==> config.mk <==
export PLATFORM = ihp-sg13g2
export DESIGN_NAME = dibu_code_loader
export DESIGN_NICKNAME = d
export VERILOG_FILES = /design/src/rtl/dibu_code_loader.sv
export SDC_FILE = /design/constraint.sdc
export NUM_CORES = 1
export LEC_CHECK = 0
export ABC_CLOCK_PERIOD_IN_PS = 2100
export BUFFER_PORTS_ARGS = -buffer_cell sg13g2_buf_2
export CORE_ASPECT_RATIO = 1.1
export CORE_UTILIZATION = 59
export DETAILED_ROUTE_END_ITERATION = 10
export PLACE_DENSITY = 0.84
export SETUP_SLACK_MARGIN = 0.2
export SLEW_MARGIN = 20
export SYNTH_ARGS = -nofsm -noshare
export SYNTH_HDL_FRONTEND = slang
export SYNTH_SLANG_ARGS = --single-unit
==> constraint.sdc <==
create_clock -name clk -period 2.1 [get_ports clk]
set_clock_uncertainty 0.15 [all_clocks]
set_input_delay 0.315 -clock clk [delete_from_list [all_inputs] [get_ports clk]]
set_output_delay 0.315 -clock clk [all_outputs]
set_load 0.005 [all_outputs]
==> src/rtl/dibu_code_loader.sv <==
// Serial (UART 8N1) boot loader: writes a word-count-prefixed image into code memory, then releases run.
// Optional trailing checksum byte enabled by defining DIBU_LOADER_CHECKSUM_EN.
module dibu_code_loader #(
  parameter int CLKS_PER_BIT = 16,
  parameter int ADDR_W       = 8,
  parameter int CODE_W       = 16
) (
  input  logic              clk,
  input  logic              rst,
  input  logic              rx,
  output logic              run,
  output logic              code_w_en,
  output logic [ADDR_W-1:0] code_addr_in,
  output logic [CODE_W-1:0] code_in,
  output logic              busy,
  output logic              error
);

  localparam int CNT_W = $clog2(CLKS_PER_BIT + 1);
  localparam logic [CNT_W-1:0] BIT_END = CNT_W'(CLKS_PER_BIT);
  localparam logic [CNT_W-1:0] HALF    = CNT_W'(CLKS_PER_BIT / 2);

  typedef enum logic [1:0] {U_IDLE, U_START, U_DATA, U_STOP} uart_state_t;

`ifdef DIBU_LOADER_CHECKSUM_EN
  typedef enum logic [2:0] {S_COUNT, S_HI, S_LO, S_CSUM, S_DONE, S_ERR} ld_state_t;
`else
  typedef enum logic [2:0] {S_COUNT, S_HI, S_LO, S_DONE, S_ERR} ld_state_t;
`endif

  logic              r_rx_meta;
  logic              r_rx_sync;
  logic              r_rx_prev;
  uart_state_t       r_ustate;
  logic [CNT_W-1:0]  r_cnt;
  logic [2:0]        r_bit;
  logic [7:0]        r_shift;

  ld_state_t         r_state;
  logic [7:0]        r_count;
  logic [7:0]        r_hi;
  logic [ADDR_W-1:0] r_idx;
  logic              r_run;
  logic              r_code_w_en;
  logic [ADDR_W-1:0] r_code_addr;
  logic [CODE_W-1:0] r_code;
  logic              r_busy;
  logic              r_error;
`ifdef DIBU_LOADER_CHECKSUM_EN
  logic [7:0]        r_sum;
`endif

  logic              w_stop_sample;
  logic              w_byte_valid;
  logic              w_frame_err;
  logic [7:0]        w_byte;
  logic [ADDR_W-1:0] w_idx_next;
  logic              w_last_word;

  // Stop-bit sample cycle doubles as the byte strobe, so the write lands exactly one cycle later.
  assign w_stop_sample = (r_ustate == U_STOP) && (r_cnt == BIT_END);
  assign w_byte_valid  = w_stop_sample && r_rx_sync;
  assign w_frame_err   = w_stop_sample && !r_rx_sync;
  assign w_byte        = r_shift;
  assign w_idx_next    = r_idx + 1'b1;
  assign w_last_word   = (w_idx_next == ADDR_W'(r_count));

  always_ff @(posedge clk) begin
    if (rst) begin
      r_rx_meta <= 1'b1;
      r_rx_sync <= 1'b1;
      r_rx_prev <= 1'b1;
      r_ustate  <= U_IDLE;
      r_cnt     <= '0;
      r_bit     <= '0;
      r_shift   <= '0;
    end else begin
      r_rx_meta <= rx;
      r_rx_sync <= r_rx_meta;
      r_rx_prev <= r_rx_sync;
      case (r_ustate)
        U_IDLE: begin
          if (r_rx_prev && !r_rx_sync) begin
            r_ustate <= U_START;
            r_cnt    <= CNT_W'(1);
          end
        end
        U_START: begin
          if (r_cnt == HALF) begin
            // A start bit that is high again at mid-bit was only a glitch.
            r_ustate <= r_rx_sync ? U_IDLE : U_DATA;
            r_cnt    <= CNT_W'(1);
            r_bit    <= '0;
          end else begin
            r_cnt <= r_cnt + 1'b1;
          end
        end
        U_DATA: begin
          if (r_cnt == BIT_END) begin
            r_shift <= {r_rx_sync, r_shift[7:1]};
            r_cnt   <= CNT_W'(1);
            r_bit   <= r_bit + 1'b1;
            if (r_bit == 3'd7) r_ustate <= U_STOP;
          end else begin
            r_cnt <= r_cnt + 1'b1;
          end
        end
        U_STOP: begin
          if (r_cnt == BIT_END) r_ustate <= U_IDLE;
          else                  r_cnt    <= r_cnt + 1'b1;
        end
        default: r_ustate <= U_IDLE;
      endcase
    end
  end

  always_ff @(posedge clk) begin
    if (rst) begin
      r_state     <= S_COUNT;
      r_count     <= '0;
      r_hi        <= '0;
      r_idx       <= '0;
      r_run       <= 1'b0;
      r_code_w_en <= 1'b0;
      r_code_addr <= '0;
      r_code      <= '0;
      r_busy      <= 1'b0;
      r_error     <= 1'b0;
`ifdef DIBU_LOADER_CHECKSUM_EN
      r_sum       <= '0;
`endif
    end else begin
      r_code_w_en <= 1'b0;
      if (w_frame_err && r_state != S_DONE && r_state != S_ERR) begin
        r_state <= S_ERR;
        r_error <= 1'b1;
        r_run   <= 1'b0;
        r_busy  <= 1'b0;
      end else begin
        case (r_state)
          S_COUNT: begin
            if (w_byte_valid) begin
              if (w_byte == 8'd0) begin
`ifdef DIBU_LOADER_CHECKSUM_EN
                r_state <= S_CSUM;
                r_busy  <= 1'b1;
`else
                r_state <= S_DONE;
                r_run   <= 1'b1;
`endif
              end else begin
                r_count <= w_byte;
                r_busy  <= 1'b1;
                r_state <= S_HI;
              end
            end
          end
          S_HI: begin
            if (w_byte_valid) begin
              r_hi    <= w_byte;
`ifdef DIBU_LOADER_CHECKSUM_EN
              r_sum   <= r_sum + w_byte;
`endif
              r_state <= S_LO;
            end
          end
          S_LO: begin
            if (w_byte_valid) begin
              r_code_w_en <= 1'b1;
              r_code_addr <= r_idx;
              r_code      <= CODE_W'({r_hi, w_byte});
              r_idx       <= w_idx_next;
`ifdef DIBU_LOADER_CHECKSUM_EN
              r_sum       <= r_sum + w_byte;
              r_state     <= w_last_word ? S_CSUM : S_HI;
`else
              r_state     <= w_last_word ? S_DONE : S_HI;
`endif
            end
          end
`ifdef DIBU_LOADER_CHECKSUM_EN
          S_CSUM: begin
            if (w_byte_valid) begin
              if (w_byte == r_sum) begin
                r_state <= S_DONE;
                r_run   <= 1'b1;
              end else begin
                r_state <= S_ERR;
                r_error <= 1'b1;
              end
              r_busy <= 1'b0;
            end
          end
`endif
          S_DONE: begin
            r_run  <= 1'b1;
            r_busy <= 1'b0;
          end
          S_ERR: begin
            r_error <= 1'b1;
            r_run   <= 1'b0;
            r_busy  <= 1'b0;
          end
          default: r_state <= S_ERR;
        endcase
      end
    end
  end

  assign run          = r_run;
  assign code_w_en    = r_code_w_en;
  assign code_addr_in = r_code_addr;
  assign code_in      = r_code;
  assign busy         = r_busy;
  assign error        = r_error;

endmodule

# --- Word level (Yosys, flattened, before mapping) ---
# Cells that the tools add are included.
word_totals:
  word_cells: 112
  in_bits: 3
  reg_bits: 76
  output_inout_bits: 28
op_classes:
  muxes: 31
  add_sub_neg: 3
  bitwise: 4
  n_reduce_logical: 28
  n_eq_ne: 28
op_table:
  columns: ["operator", "count"]
  rows:
  - ["$mux W5", 4]
  - ["$ne A2 B2 Y1 const B", 10]
  - ["$pmux W5 S4", 1]
  - ["$mux W3", 6]
  - ["$mux W2", 8]
  - ["$reduce_and A3 Y1", 5]
  - ["$ne A3 B3 Y1 const B", 4]
  - ["$pmux W3 S4", 1]
  - ["$reduce_and A4 Y1", 3]
  - ["$add A8 B1 Y8 const B", 1]
  - ["$eq A8 B8 Y1", 1]
  - ["$logic_not A8 Y1", 1]
  - ["$pmux W2 S4", 1]
  - ["$mux W1", 7]
  - ["$eq A3 B2 Y1 const B", 2]
  - ["$eq A3 B3 Y1 const B", 2]
  - ["$logic_and A1 B1 Y1", 6]
  - ["$pmux W3 S2", 1]
  - ["$reduce_bool A2 Y1", 3]
  - ["$add A5 B1 Y5 const B", 1]
  - ["$eq A5 B4 Y1 const B", 1]
  - ["$eq A5 B5 Y1 const B", 1]
  - ["$reduce_and A5 Y1", 1]
  - ["$eq A2 B2 Y1 const B", 2]
  - ["other kinds (15)", 21]

# --- Logic depth before layout (Yosys ltp) ---
# Gate-level depths: netlist of the first run.
depth:
  word_depth: 7
  ltp_mapped: 8
  ltp_nobuf: 6

# --- Least setup slack after synthesis of the first run ---
# Ideal clock, no wire load.
synth_path:
  kind: "register to register"
  start: "register r_cnt[1]"
  end: "register r_idx[7]"
  arrival_ns: 1.302
  setup_ns: 0.122
  slack_ns: 0.526
  period_less_slack_ns: 1.574
  stages_incl_launch_ff: 9
  t_required_ns: 1.828
  cell_sequence: "dfrbpq_1 > or3_1 > buf_4 > nor4_2 > and3_1 > buf_8 > nand4_1 > xor2_1 > nor2_1"
synth_via:
  elab_chain_cells: 7
  word_cells_on_any_way: 8
synth_rtl:
  columns: ["item", "line", "source"]
  rows:
  - ["start, declared", "35", "logic [CNT_W-1:0] r_cnt;"]
  - ["start signal, assigned", "95", "r_cnt <= r_cnt + 1'b1;"]
  - ["start signal, assigned", "105", "r_cnt <= r_cnt + 1'b1;"]
  - ["start signal, assigned", "110", "else r_cnt <= r_cnt + 1'b1;"]
  - ["$eq A5 B5 Y1 *", "61", "assign w_stop_sample = (r_ustate == U_STOP) && (r_cnt == BIT_END);"]
  - ["$logic_and A1 B1 Y1 *", "61", null]
  - ["$logic_and A1 B1 Y1", "63", "assign w_frame_err = w_stop_sample && !r_rx_sync;"]
  - ["$logic_and A1 B1 Y1 (2 in series)", "134", "if (w_frame_err && r_state != S_DONE && r_state != S_ERR) begin"]
  - ["$not A1 Y1 (no source line)", null, null]
  - ["$reduce_and A3 Y1 (no source line) *", null, null]
  - ["end signal, assigned", "172", "r_idx <= w_idx_next;"]
  - ["end, declared", "42", "logic [ADDR_W-1:0] r_idx;"]
# Mark *: on every way between the ends. The rest lies on a longest branch, timed or not.
# A chain may end at the register's enable or synchronous reset.

# --- Worst setup path after layout of the first run ---
layout_path:
  start: "register r_ustate[1]"
  end: "register r_hi[5]"
layout_via:
  elab_chain_cells: 7
  word_cells_on_any_way: 8
layout_rtl:
  columns: ["item", "line", "source"]
  rows:
  - ["start, declared", "34", "uart_state_t r_ustate;"]
  - ["start signal, assigned", "91", "r_ustate <= r_rx_sync ? U_IDLE : U_DATA;"]
  - ["$eq A2 B2 Y1 *", "61", null]
  - ["$logic_and A1 B1 Y1 *", "61", null]
  - ["$logic_and A1 B1 Y1", "63", null]
  - ["$logic_and A1 B1 Y1 (2 in series)", "134", null]
  - ["$not A1 Y1 (no source line)", null, null]
  - ["$reduce_and A3 Y1 (no source line) *", null, null]
  - ["end signal, assigned", "160", "r_hi <= w_byte;"]
  - ["end, declared", "41", "logic [7:0] r_hi;"]
# Marks and branches as above.

==> results.md, run 1 <==
- Run status: complete, but fails checks
- Failing checks: fanout limit
- Multi-input gate area: 2653 sq um
- CP endpoint kind: flip-flop
- Slew at the pin closest to its max-slew limit: 307.7 ps
- Fin. Hold Viols: 0
- Initial antenna violation count: 0
- R2R Path End: r_hi[5]
- Worst VDD drop: 0.003986 V
- Max-fanout violation count: 1
- Warnings, synthesis: 1
- IO buf count: 30
- Share of cells above drive strength 1: 0.1011
- Most common cell in the synthesized netlist: nand2_1
- RSZ-0062 raised after global routing: false
- Final HPWL DP: 7804 um
- Fmax: 555.9 MHz
- Slew margin rel.: 0.8773
- Placed insts: between 400 and 500
- First-pass GRT wire length: 17140 um
- FF+latch area: 3723 sq um
- Critical path's slowest cell: dfrbpq_1
- DRC errors left: 0
- Tap cells: 0
- Setup slack, reg-to-reg: 300 ps
- Critical path's largest stage delay: 250 ps
- Register-to-Register Path Depth: 9
- Synth cell types: 31
- Detail Route Metal3 WL: 3982 um
- H-tree Lvls: 4
- Crit start category: flip-flop
- Setup crit start: r_ustate[1]
- RD Place Congestion: 0.4628
- 1st-pass router iterations: 4
- Routed wire per std cell: around 20 um
- Initial drt markers: 240
- Arrival time worst endpoint: around 1900 ps
- Clock slew at reported path FFs: 30 ps
- Fin. max-slew vios: 0
- Mean Syn Cell Area: 17.02 sq um
- Most frequent cell on the critical path: buf_1
- DRT antenna net count: 0
- Synthesized area: 6604 sq um
- Finished Layout Cells: 524
- Flops & latches, synth: 76
- Dominant cells by area after synthesis: dfrbpq_1 56%, nand2_1 9.5%, a21oi_1 6.9%
- Power per cell area: 374.8 nW/um^2
- Critical Path Sink: r_hi[5]
- P_leak: between 200 and 250 nW
- DR vias: between 2000 and 3000
- Max_cap viols: 0
- Initial Util: 0.6220
- Vias/cell: 5.437
- Full die area: a little under 20000 sq um
- Top_reg_cell synth: dfrbpq_1
- R2r startpoint: r_ustate[1]
- Vias in the first global route: approximately 2900
- Die Wd: 135.9 um
- Overall routing resource usage: 0.07525
- Row count: 28
- Metal2 Routed Length: a little under 6000 um
- Sink Count: 76
- DIE HEIGHT: 146.0 um
- Final min period: 1799 ps
- Ant. Diodes: 0
- Metal4 Wirelength: 394 um
- Fin nets: 525
- Yosys top cell area share: 0.5637
- Sequential area share after synthesis: 0.5637
- Final Setup Violations: 0
- Crit Path Category: flip-flop to flip-flop
- Gr ovfl total: 0
- Clock Latency Late Sink: 330 ps
- Post-Route WL: about 10000 um
- Crit path max fanout: 8
- Syn-to-layout area delta: 19.59%
- Core region area: 10620 sq um
- Hold Path Class: flip-flop to flip-flop
- I/O Pins: 31
- Worst endpoint required time: 2150 ps
- Synth Instances: 388
- Final Power: 2.960 mW
- Root Buffer: buf_4
- Pin count of the biggest net entering global routing: 17
- Longest Clk Path Bufs: 2
- Total CTS buffers: 17
- Fill count: 466
- Crit share post-route: 0.8566
- CP cell instances: nand3b_1 -> nor4_2 -> buf_2 -> buf_1 -> nand2_2 -> nor3_2 -> buf_1 -> nand2_1 -> a21oi_1
- Setup TNS: 0 ps
- CTS tree: built
- Largest area contributor in the synthesized netlist: dfrbpq_1
- Post-synth top cells: 86 x nand2_1, 76 x dfrbpq_1, 50 x a21oi_1
## routing by layer
layer,GRT usage,share of wire,vias up
Metal1,-,-,1554
Metal2,0.2013,0.57,1217
Metal3,0.1066,0.39,78
Metal4,0.002502,0.039,0
Metal5,0,0,-
## kinds of logic after synthesis
logic type             Yosys count  share of synthesized area
AND/OR/NAND/NOR                182                     0.2283
flip-flops                      76                     0.5637
AO/OA/AOI/OAI                   73                     0.1063
buffers and inverters           28                    0.03352
XOR/XNOR                        18                    0.03956
multiplexers                    10                    0.02747
other                            1                   0.001099
## state kept, by name, indices dropped and copies added, names as in the netlist
name and count:
code_in 16, code_addr_in 8, r_count 8, r_hi 8, r_idx 8, r_shift 8
r_cnt 5, r_bit 3, r_state 3, r_ustate 2, busy 1, code_w_en 1
error 1, r_rx_meta 1, r_rx_prev 1, r_rx_sync 1, run 1
## cell usage in the layout, fill, tap and decap left out, types with 11 or more instances in the layout
cell type  netlist  routed
nor3_1          16      16
buf_1           13      25
inv_1            8      12
buf_8            1      16
o21ai_1         11      11
buf_2            5      33
tiehi            1      76
nor2_1          28      28
nor2b_1         13      13
dfrbpq_1        76      76
nand2_1         86      86
a21oi_1         50      50
## worst min-delay path by stage
| stage | start | depth (start not counted) | endpoint |
|---|---|---|---|
| floorplan | r_rx_meta | 1 | r_rx_sync |
| global placement | r_rx_meta | 1 | r_rx_sync |
| detailed placement | r_rx_meta | 1 | r_rx_sync |
| CTS | r_rx_meta | 1 | r_rx_sync |
| global route | r_rx_meta | 1 | r_rx_sync |
| finish | r_rx_meta | 1 | r_rx_sync |
## power breakdown
part / switching [mW] / internal (mW)
combinational: 0.0374 / 0.0114
sequential: 0.00364 / 1.96
clock: 0.371 / 0.579
total: 0.412 / 2.55
## layout make-up
type                       count  area share
clock inverter                 4    0.002757
sequential                    76      0.4714
timing repair buffer          60     0.06501
clock buffer                  17     0.04962
multi-input combinational    283      0.3359
tie                           76     0.06984
inverter                       8    0.005513
## through the flow
stage / setup WS (ps) / hold slack [ps] / utilization / instance area (sq um)
floorplan: 525.9 / 116.5 / - / 7149
detailed placement: 290.9 / 126.0 / 0.7003 / 7435
finish: 301.1 / 134.9 / 0.7438 / 7898
global route: 209.7 / 153.2 / 0.7438 / 7898
global placement: 375.6 / 121.5 / 0.7003 / 7435
CTS: 264.5 / 138.4 / 0.7423 / 7882
## repair_timing
item,CTS,global route
resized for setup,0,0
hold endpoints to repair,2,0
hold buffers,2,0
endpoints found under the setup margin,0,28
setup buffers,0,2
## critical path, delay by kind of cell (launching register included)
| family | cells | cell delay, ps |
|---|---|---|
| buffers and inverters | 3 | 440 |
| AND/OR/NAND/NOR | 5 | 750 |
| flip-flops | 1 | 250 |
| AO/OA/AOI/OAI | 1 | 70 |
(Power assumes the default switching activity.)
==> inputs of run 2 (changes only) <==
--- a/config.mk
+++ b/config.mk
@@ -10,6 +10,7 @@
 export CORE_ASPECT_RATIO = 1.1
 export CORE_UTILIZATION = 59
 export DETAILED_ROUTE_END_ITERATION = 10
+export MAX_ROUTING_LAYER = Metal4
 export PLACE_DENSITY = 0.84
 export SETUP_SLACK_MARGIN = 0.2
 export SLEW_MARGIN = 20
==> run 2 against run 1 <==
  * The run still ends with fanout limit unresolved
  * First-iteration DRC count grew 15%
  * Worst setup slack worse by 8.4 ps
  * Die area unchanged
  * Design area stayed put
  * Flip-flop and latch count unchanged
==> results.md, run 2 (synthesized netlist as in run 1, its figures left out) <==
- Core region area: 10620 sq um (unchanged)
- Die Wd: 135.9 um (unchanged)
- Slew margin rel.: 0.8779 (about the same)
- Commonest non-fill, non-tap cell in the layout: nand2_1
- 1st-pass router iterations: 5 (+1)
- Setup TNS: 0 ps (unchanged)
- Max-fanout violation count: 1 (unchanged)
- Worst VDD drop: 0.003986 V (about the same)
- First-pass GRT wire length: 17210 um (+0.42%)
- Clock share of power: 0.321 (about the same)
- CP endpoint kind: flip-flop
- Full die area: 19830 sq um (unchanged)
- Clock Latency Late Sink: 330 ps (about the same)
- Buf+Inv Stages, Crit Path: 3 (unchanged)
- Max_cap viols: 0 (unchanged)
- Fin. Hold Viols: 0 (unchanged)
- Worst endpoint required time: 2150 ps (about the same)
- Fin. max-slew vios: 0 (unchanged)
- DIE HEIGHT: 146.0 um (unchanged)
- Root Buffer: buf_4
- Fmax: 553.3 MHz (-0.46%)
- IO buf count: 30 (unchanged)
- Crit path max fanout: 8 (unchanged)
- Sink Count: 76 (unchanged)
- I/O Pins: 31 (unchanged)
- Final HPWL DP: 7804 um (unchanged)
- Gr ovfl total: 0 (unchanged)
- H-tree Lvls: 4 (unchanged)
- Power per cell area: 374.7 nW/um^2 (about the same)
- Fin nets: 525 (unchanged)
- Crit share post-route: 0.8606 (+0.003994)
- Routed wire per std cell: 19.58 um (+0.26%)
- P_leak: 210.8 nW (unchanged)
- Final Power: 2.959 mW (about the same)
- Switching Share: 0.1389 (-0.0002678)
- CTS-repair resized insts: 0 (unchanged)
- Longest Clk Path Bufs: 2 (unchanged)
- Arrival time worst endpoint: 1860 ps (about the same)
- Final Setup Violations: 0 (unchanged)
- Gate power share: 0.017 (about the same)
- Initial Util: 0.6220 (unchanged)
- Failing checks: fanout limit
- Initial drt markers: 277 (+15%)
- Final min period: 1807 ps (+8.387 ps)
- RSZ-0062 raised after global routing: false
- Max reg flops: 16 (unchanged)
- Critical path's slowest cell: dfrbpq_1
- Crit Path Category: flip-flop to flip-flop
- Vias in the first global route: 2857 (-0.070%)
- Share of cells above drive strength 1: 0.1011 (unchanged)
- DR vias: 2874 (+0.88%)
- RD Place Congestion: 0.5683 (+23%)
- Vias/cell: 5.485 (+0.88%)
- Pin count of the biggest net entering global routing: 17 (unchanged)
- Row count: 28 (unchanged)
- Cell Int Power: 2.548 mW (about the same)
- DRT antenna net count: 0 (unchanged)
- DRC errors left: 0 (unchanged)
- Ant. Diodes: 0 (unchanged)
- Crit start category: flip-flop
- Critical path's largest stage delay: 250 ps (about the same)
- Worst slack, placed: 290.9 ps (unchanged)
- CP cell instances: nand3b_1 -> nor4_2 -> buf_2 -> buf_1 -> nand2_2 -> nor3_2 -> buf_1 -> nand2_1 -> a21oi_1
- Overall routing resource usage: 0.1037 (+0.02846)
- Most frequent cells in the layout: 86 x nand2_1, 76 x dfrbpq_1, 76 x tiehi
- Clock slew at reported path FFs: 30 ps (about the same)
- Initial antenna violation count: 0 (unchanged)
- Run status: complete, but fails checks
- Top delay family on crit path: simple AND/OR/NAND/NOR gates
- Final Worst Setup Slack: 292.7 ps (-8.387 ps)
- Total CTS buffers: 17 (unchanged)
- CTS tree: built
- Seq pwr share: 0.663 (about the same)
- Syn-to-layout area delta: 19.59% (unchanged)
- Net Sw Power: 0.4110 mW (-0.22%)
- Post-Route WL: 10260 um (+0.26%)
- Tap cells: 0 (unchanged)
- Hold Path Class: flip-flop to flip-flop
- Slew at the pin closest to its max-slew limit: 306.1 ps (-1.613 ps)
- Most frequent cell on the critical path: buf_1
==> run 2: cell counts in the layout (fill, tap and decap cells not counted) <==
Identical to the previous run, type by type.
==> run 2: final cells by class <==
class,count,area (sq um)
clock buffer,17,391.9
clock inverter,4,21.77
sequential,76,3723
inverter,8,43.55
multi-input combinational,283,2653
timing repair buffer,60,513.5
fill,466,2720
tie,76,551.6
==> run 2: repair_timing <==
action / CTS / global route
hold endpoints to repair: 2 / 0
hold buffers: 2 / 0
setup buffers: 0 / 2
setup endpoints to repair: 0 / 28
==> run 2: worst paths after layout <==
check	startpoint	endpoint	slack, ps	depth (start not counted)
hold / removal	r_rx_meta	r_rx_sync	140	1
setup reg to reg	r_ustate[1]	r_hi[5]	290	9
hold reg to reg	r_rx_meta	r_rx_sync	140	1
setup / recovery	r_ustate[1]	r_hi[5]	290	9
==> run 2: power by group through the flow <==
stage,clock (mW),combinational (mW),sequential [mW]
2_1_floorplan,0,0.0377,1.98
3_3_place_gp,0,0.0432,1.98
3_5_place_dp,0,0.0440,1.98
4_1_cts,0.971,0.0465,1.96
5_1_grt,1.03,0.0571,1.96
6_report,0.949,0.0491,1.96
==> run 2: through the flow <==
step | hold WS, ps | instance area, sq um | std cells | utilization
after CTS | 138.4 | 7882 | 522 | 0.7423
final | 135.0 | 7898 | 524 | 0.7438
after detailed placement | 126.0 | 7435 | 499 | 0.7003
after global routing | 153.2 | 7898 | 524 | 0.7438
after floorplan | 116.5 | 7149 | 463 | -
after global placement | 121.5 | 7435 | 499 | 0.7003
==> run 2: per-layer routing <==
| layer | up-vias | track usage | wire (um) |
|---|---|---|---|
| Metal3 | 90 | 0.1064 | 3956 |
| Metal5 | - | - | 0 |
| Metal2 | 1230 | 0.2015 | 5893 |
| Metal1 | 1554 | - | - |
| Metal4 | 0 | 0.002502 | 408 |
==> run 2: worst register-to-register path, stage by stage, from the launching register on <==
cell,delay [ps]
dfrbpq_1,250
nand3b_1,230
nor4_2,170
buf_2,130
buf_1,130
nand2_2,80
nor3_2,180
buf_1,180
nand2_1,100
a21oi_1,80
==> inputs of run 3 (changes only) <==
--- a/config.mk
+++ b/config.mk
@@ -11,7 +11,7 @@
 export CORE_UTILIZATION = 59
 export DETAILED_ROUTE_END_ITERATION = 10
 export MAX_ROUTING_LAYER = Metal4
-export PLACE_DENSITY = 0.84
+export PLACE_DENSITY_LB_ADDON = 0.1
 export SETUP_SLACK_MARGIN = 0.2
 export SLEW_MARGIN = 20
 export SYNTH_ARGS = -nofsm -noshare
==> run 3 against run 2 <==
  * Non-clock buffer count up 3
  * Flip-flop and latch count unchanged
  * Cell count up 0.57%
  * The run still ends with fanout limit unresolved
  * First-iteration DRC count down 3.6%
  * Die area unchanged
  * Worst setup slack better by 82 ps
  * Via count up 2.2%
==> results.md, run 3 (synthesized netlist as in run 1, its figures left out) <==
- Run status: complete, but fails checks
- Failing checks: fanout limit
- Full die area: 19830 sq um (unchanged)
- 1st-pass router iterations: 4 (-1)
- Post-Route WL: 10830 um (+5.6%)
- Worst slack, placed: 315.0 ps (+24.04 ps)
- Ant. Diodes: 0 (unchanged)
- Metal2 Routed Length: 6293 um (+6.8%)
- Final instance area: 7909 sq um (+0.14%)
- RD Place Congestion: 0.5606 (-1.4%)
- Crit Path Category: flip-flop to flip-flop
- Crit path max fanout: 8 (unchanged)
- Finished Layout Cells: 527 (+0.57%)
- Tap cells: 0 (unchanged)
- Max reg flops: 16 (unchanged)
- Share of cells above drive strength 1: 0.09867 (-0.002473)
- H-tree Lvls: 4 (unchanged)
- Routed wire per std cell: 20.55 um (+5.0%)
- Setup TNS: 0 ps (unchanged)
- RSZ-0062 raised after global routing: false
- CP endpoint kind: flip-flop
- Total CTS buffers: 17 (unchanged)
- Final Worst Setup Slack: 374.8 ps (+82.04 ps)
- Row count: 28 (unchanged)
- Slew margin rel.: 0.8890 (+0.01104)
- Vias in the first global route: 2851 (-0.21%)
- Final min period: 1725 ps (-82.04 ps)
- Max_cap viols: 0 (unchanged)
- Worst endpoint required time: 2150 ps (about the same)
- Placed insts: 502 (+0.60%)
- Fill count: 482 (+3.4%)
- DRC errors left: 0 (unchanged)
- Sink Count: 76 (unchanged)
- IO buf count: 30 (unchanged)
- Longest Clk Path Bufs: 2 (unchanged)
- Final Setup Violations: 0 (unchanged)
- CTS-repair resized insts: 0 (unchanged)
- Fin. max-slew vios: 0 (unchanged)
- Fin. Hold Viols: 0 (unchanged)
- Gr ovfl total: 0 (unchanged)
- Commonest non-fill, non-tap cell in the layout: nand2_1
- Pin count of the biggest net entering global routing: 17 (unchanged)
- Core region area: 10620 sq um (unchanged)
- Crit share post-route: 0.8215 (-0.03907)
- Final HPWL DP: 8194 um (+5.0%)
- Worst VDD drop: 0.008959 V (+120%)
- Clock Latency Late Sink: 330 ps (about the same)
- Die Wd: 135.9 um (unchanged)
- Placed Area: 7455 sq um (+0.27%)
- First-pass GRT wire length: 17740 um (+3.1%)
- Initial antenna violation count: 0 (unchanged)
- I/O Pins: 31 (unchanged)
- Fmax: 579.6 MHz (+4.8%)
- Power per cell area: 374.1 nW/um^2 (-0.15%)
- Hold Path Class: primary input to flip-flop
- Vias/cell: 5.575 (+1.6%)
- Fin util: 0.7449 (+0.001026)
- Arrival time worst endpoint: 1780 ps (-80 ps)
- P_leak: 207.2 nW (-1.7%)
- Fin nets: 528 (+0.57%)
- Clock slew at reported path FFs: 30 ps (about the same)
- Initial Util: 0.6220 (unchanged)
- Initial drt markers: 267 (-3.6%)
- Syn-to-layout area delta: 19.75%
- Crit start category: flip-flop
- DR vias: 2938 (+2.2%)
- Overall routing resource usage: 0.1093 (+0.005610)
- Metal4 Wirelength: 435 um (+6.6%)
- Hold depth: 3 (+2)
- Hold Worst Slack: 106.7 ps (-28.36 ps)
- DIE HEIGHT: 146.0 um (unchanged)
- Final Power: 2.959 mW (about the same)
- Detail Route Metal3 WL: 4101 um (+3.7%)
- Register-to-Register Path Depth: 7 (-2)
- Max-fanout violation count: 1 (unchanged)
- Root Buffer: buf_4
- Most frequent cells in the layout: 86 x nand2_1, 76 x dfrbpq_1, 76 x tiehi
- Slew at the pin closest to its max-slew limit: 278.4 ps (-27.67 ps)
- DRT antenna net count: 0 (unchanged)
- CTS tree: built
[run 3: cell types whose count changed in the layout (fill, tap and decap cells not counted), sizes merged]
cell,delta
dlygate4sd3,-1
buf,+4
[run 3: critical path, stage by stage (launching register included)]
cell,delay (ps)
dfrbpq_1,250
nand3b_1,220
nor4_2,200
buf_2,140
and3_1,230
buf_1,200
nand2_1,100
a21oi_1,90
[run 3: path summary, 6_finish.rpt]
kind | from | to | slack, ps
min reg2reg | r_rx_meta | r_rx_sync | 140
min | rst | r_cnt[2] | 110
max reg2reg | r_ustate[1] | code_in[1] | 370
max | r_ustate[1] | code_in[1] | 370
[run 3: final cells by class]
class / count / area, sq um / area share
sequential: 76 / 3723 / 0.4708
multi-input combinational: 283 / 2653 / 0.3354
tie: 76 / 551.6 / 0.06974
timing repair buffer: 63 / 524.4 / 0.06630
clock buffer: 17 / 391.9 / 0.04955
inverter: 8 / 43.55 / 0.005506
clock inverter: 4 / 21.77 / 0.002753
[run 3: layer usage]
| layer | global-route usage | share of wire | vias to the layer above |
|---|---|---|---|
| Metal3 | 0.1066 | 0.38 | 82 |
| Metal2 | 0.2211 | 0.58 | 1290 |
| Metal5 | - | 0 | - |
| Metal1 | - | - | 1566 |
| Metal4 | 0.0009099 | 0.040 | 0 |
[run 3: timing repair]
action	CTS	global route
setup endpoints to repair	0	33
setup buffers	0	3
endpoints found under the hold margin	1	0
hold buffers	1	0
[run 3: where the power goes]
part / switching, mW / internal [mW] / total (mW)
combinational: 0.0383 / 0.0110 / 0.0493
sequential: 0.00318 / 1.96 / 1.96
clock: 0.370 / 0.579 / 0.949
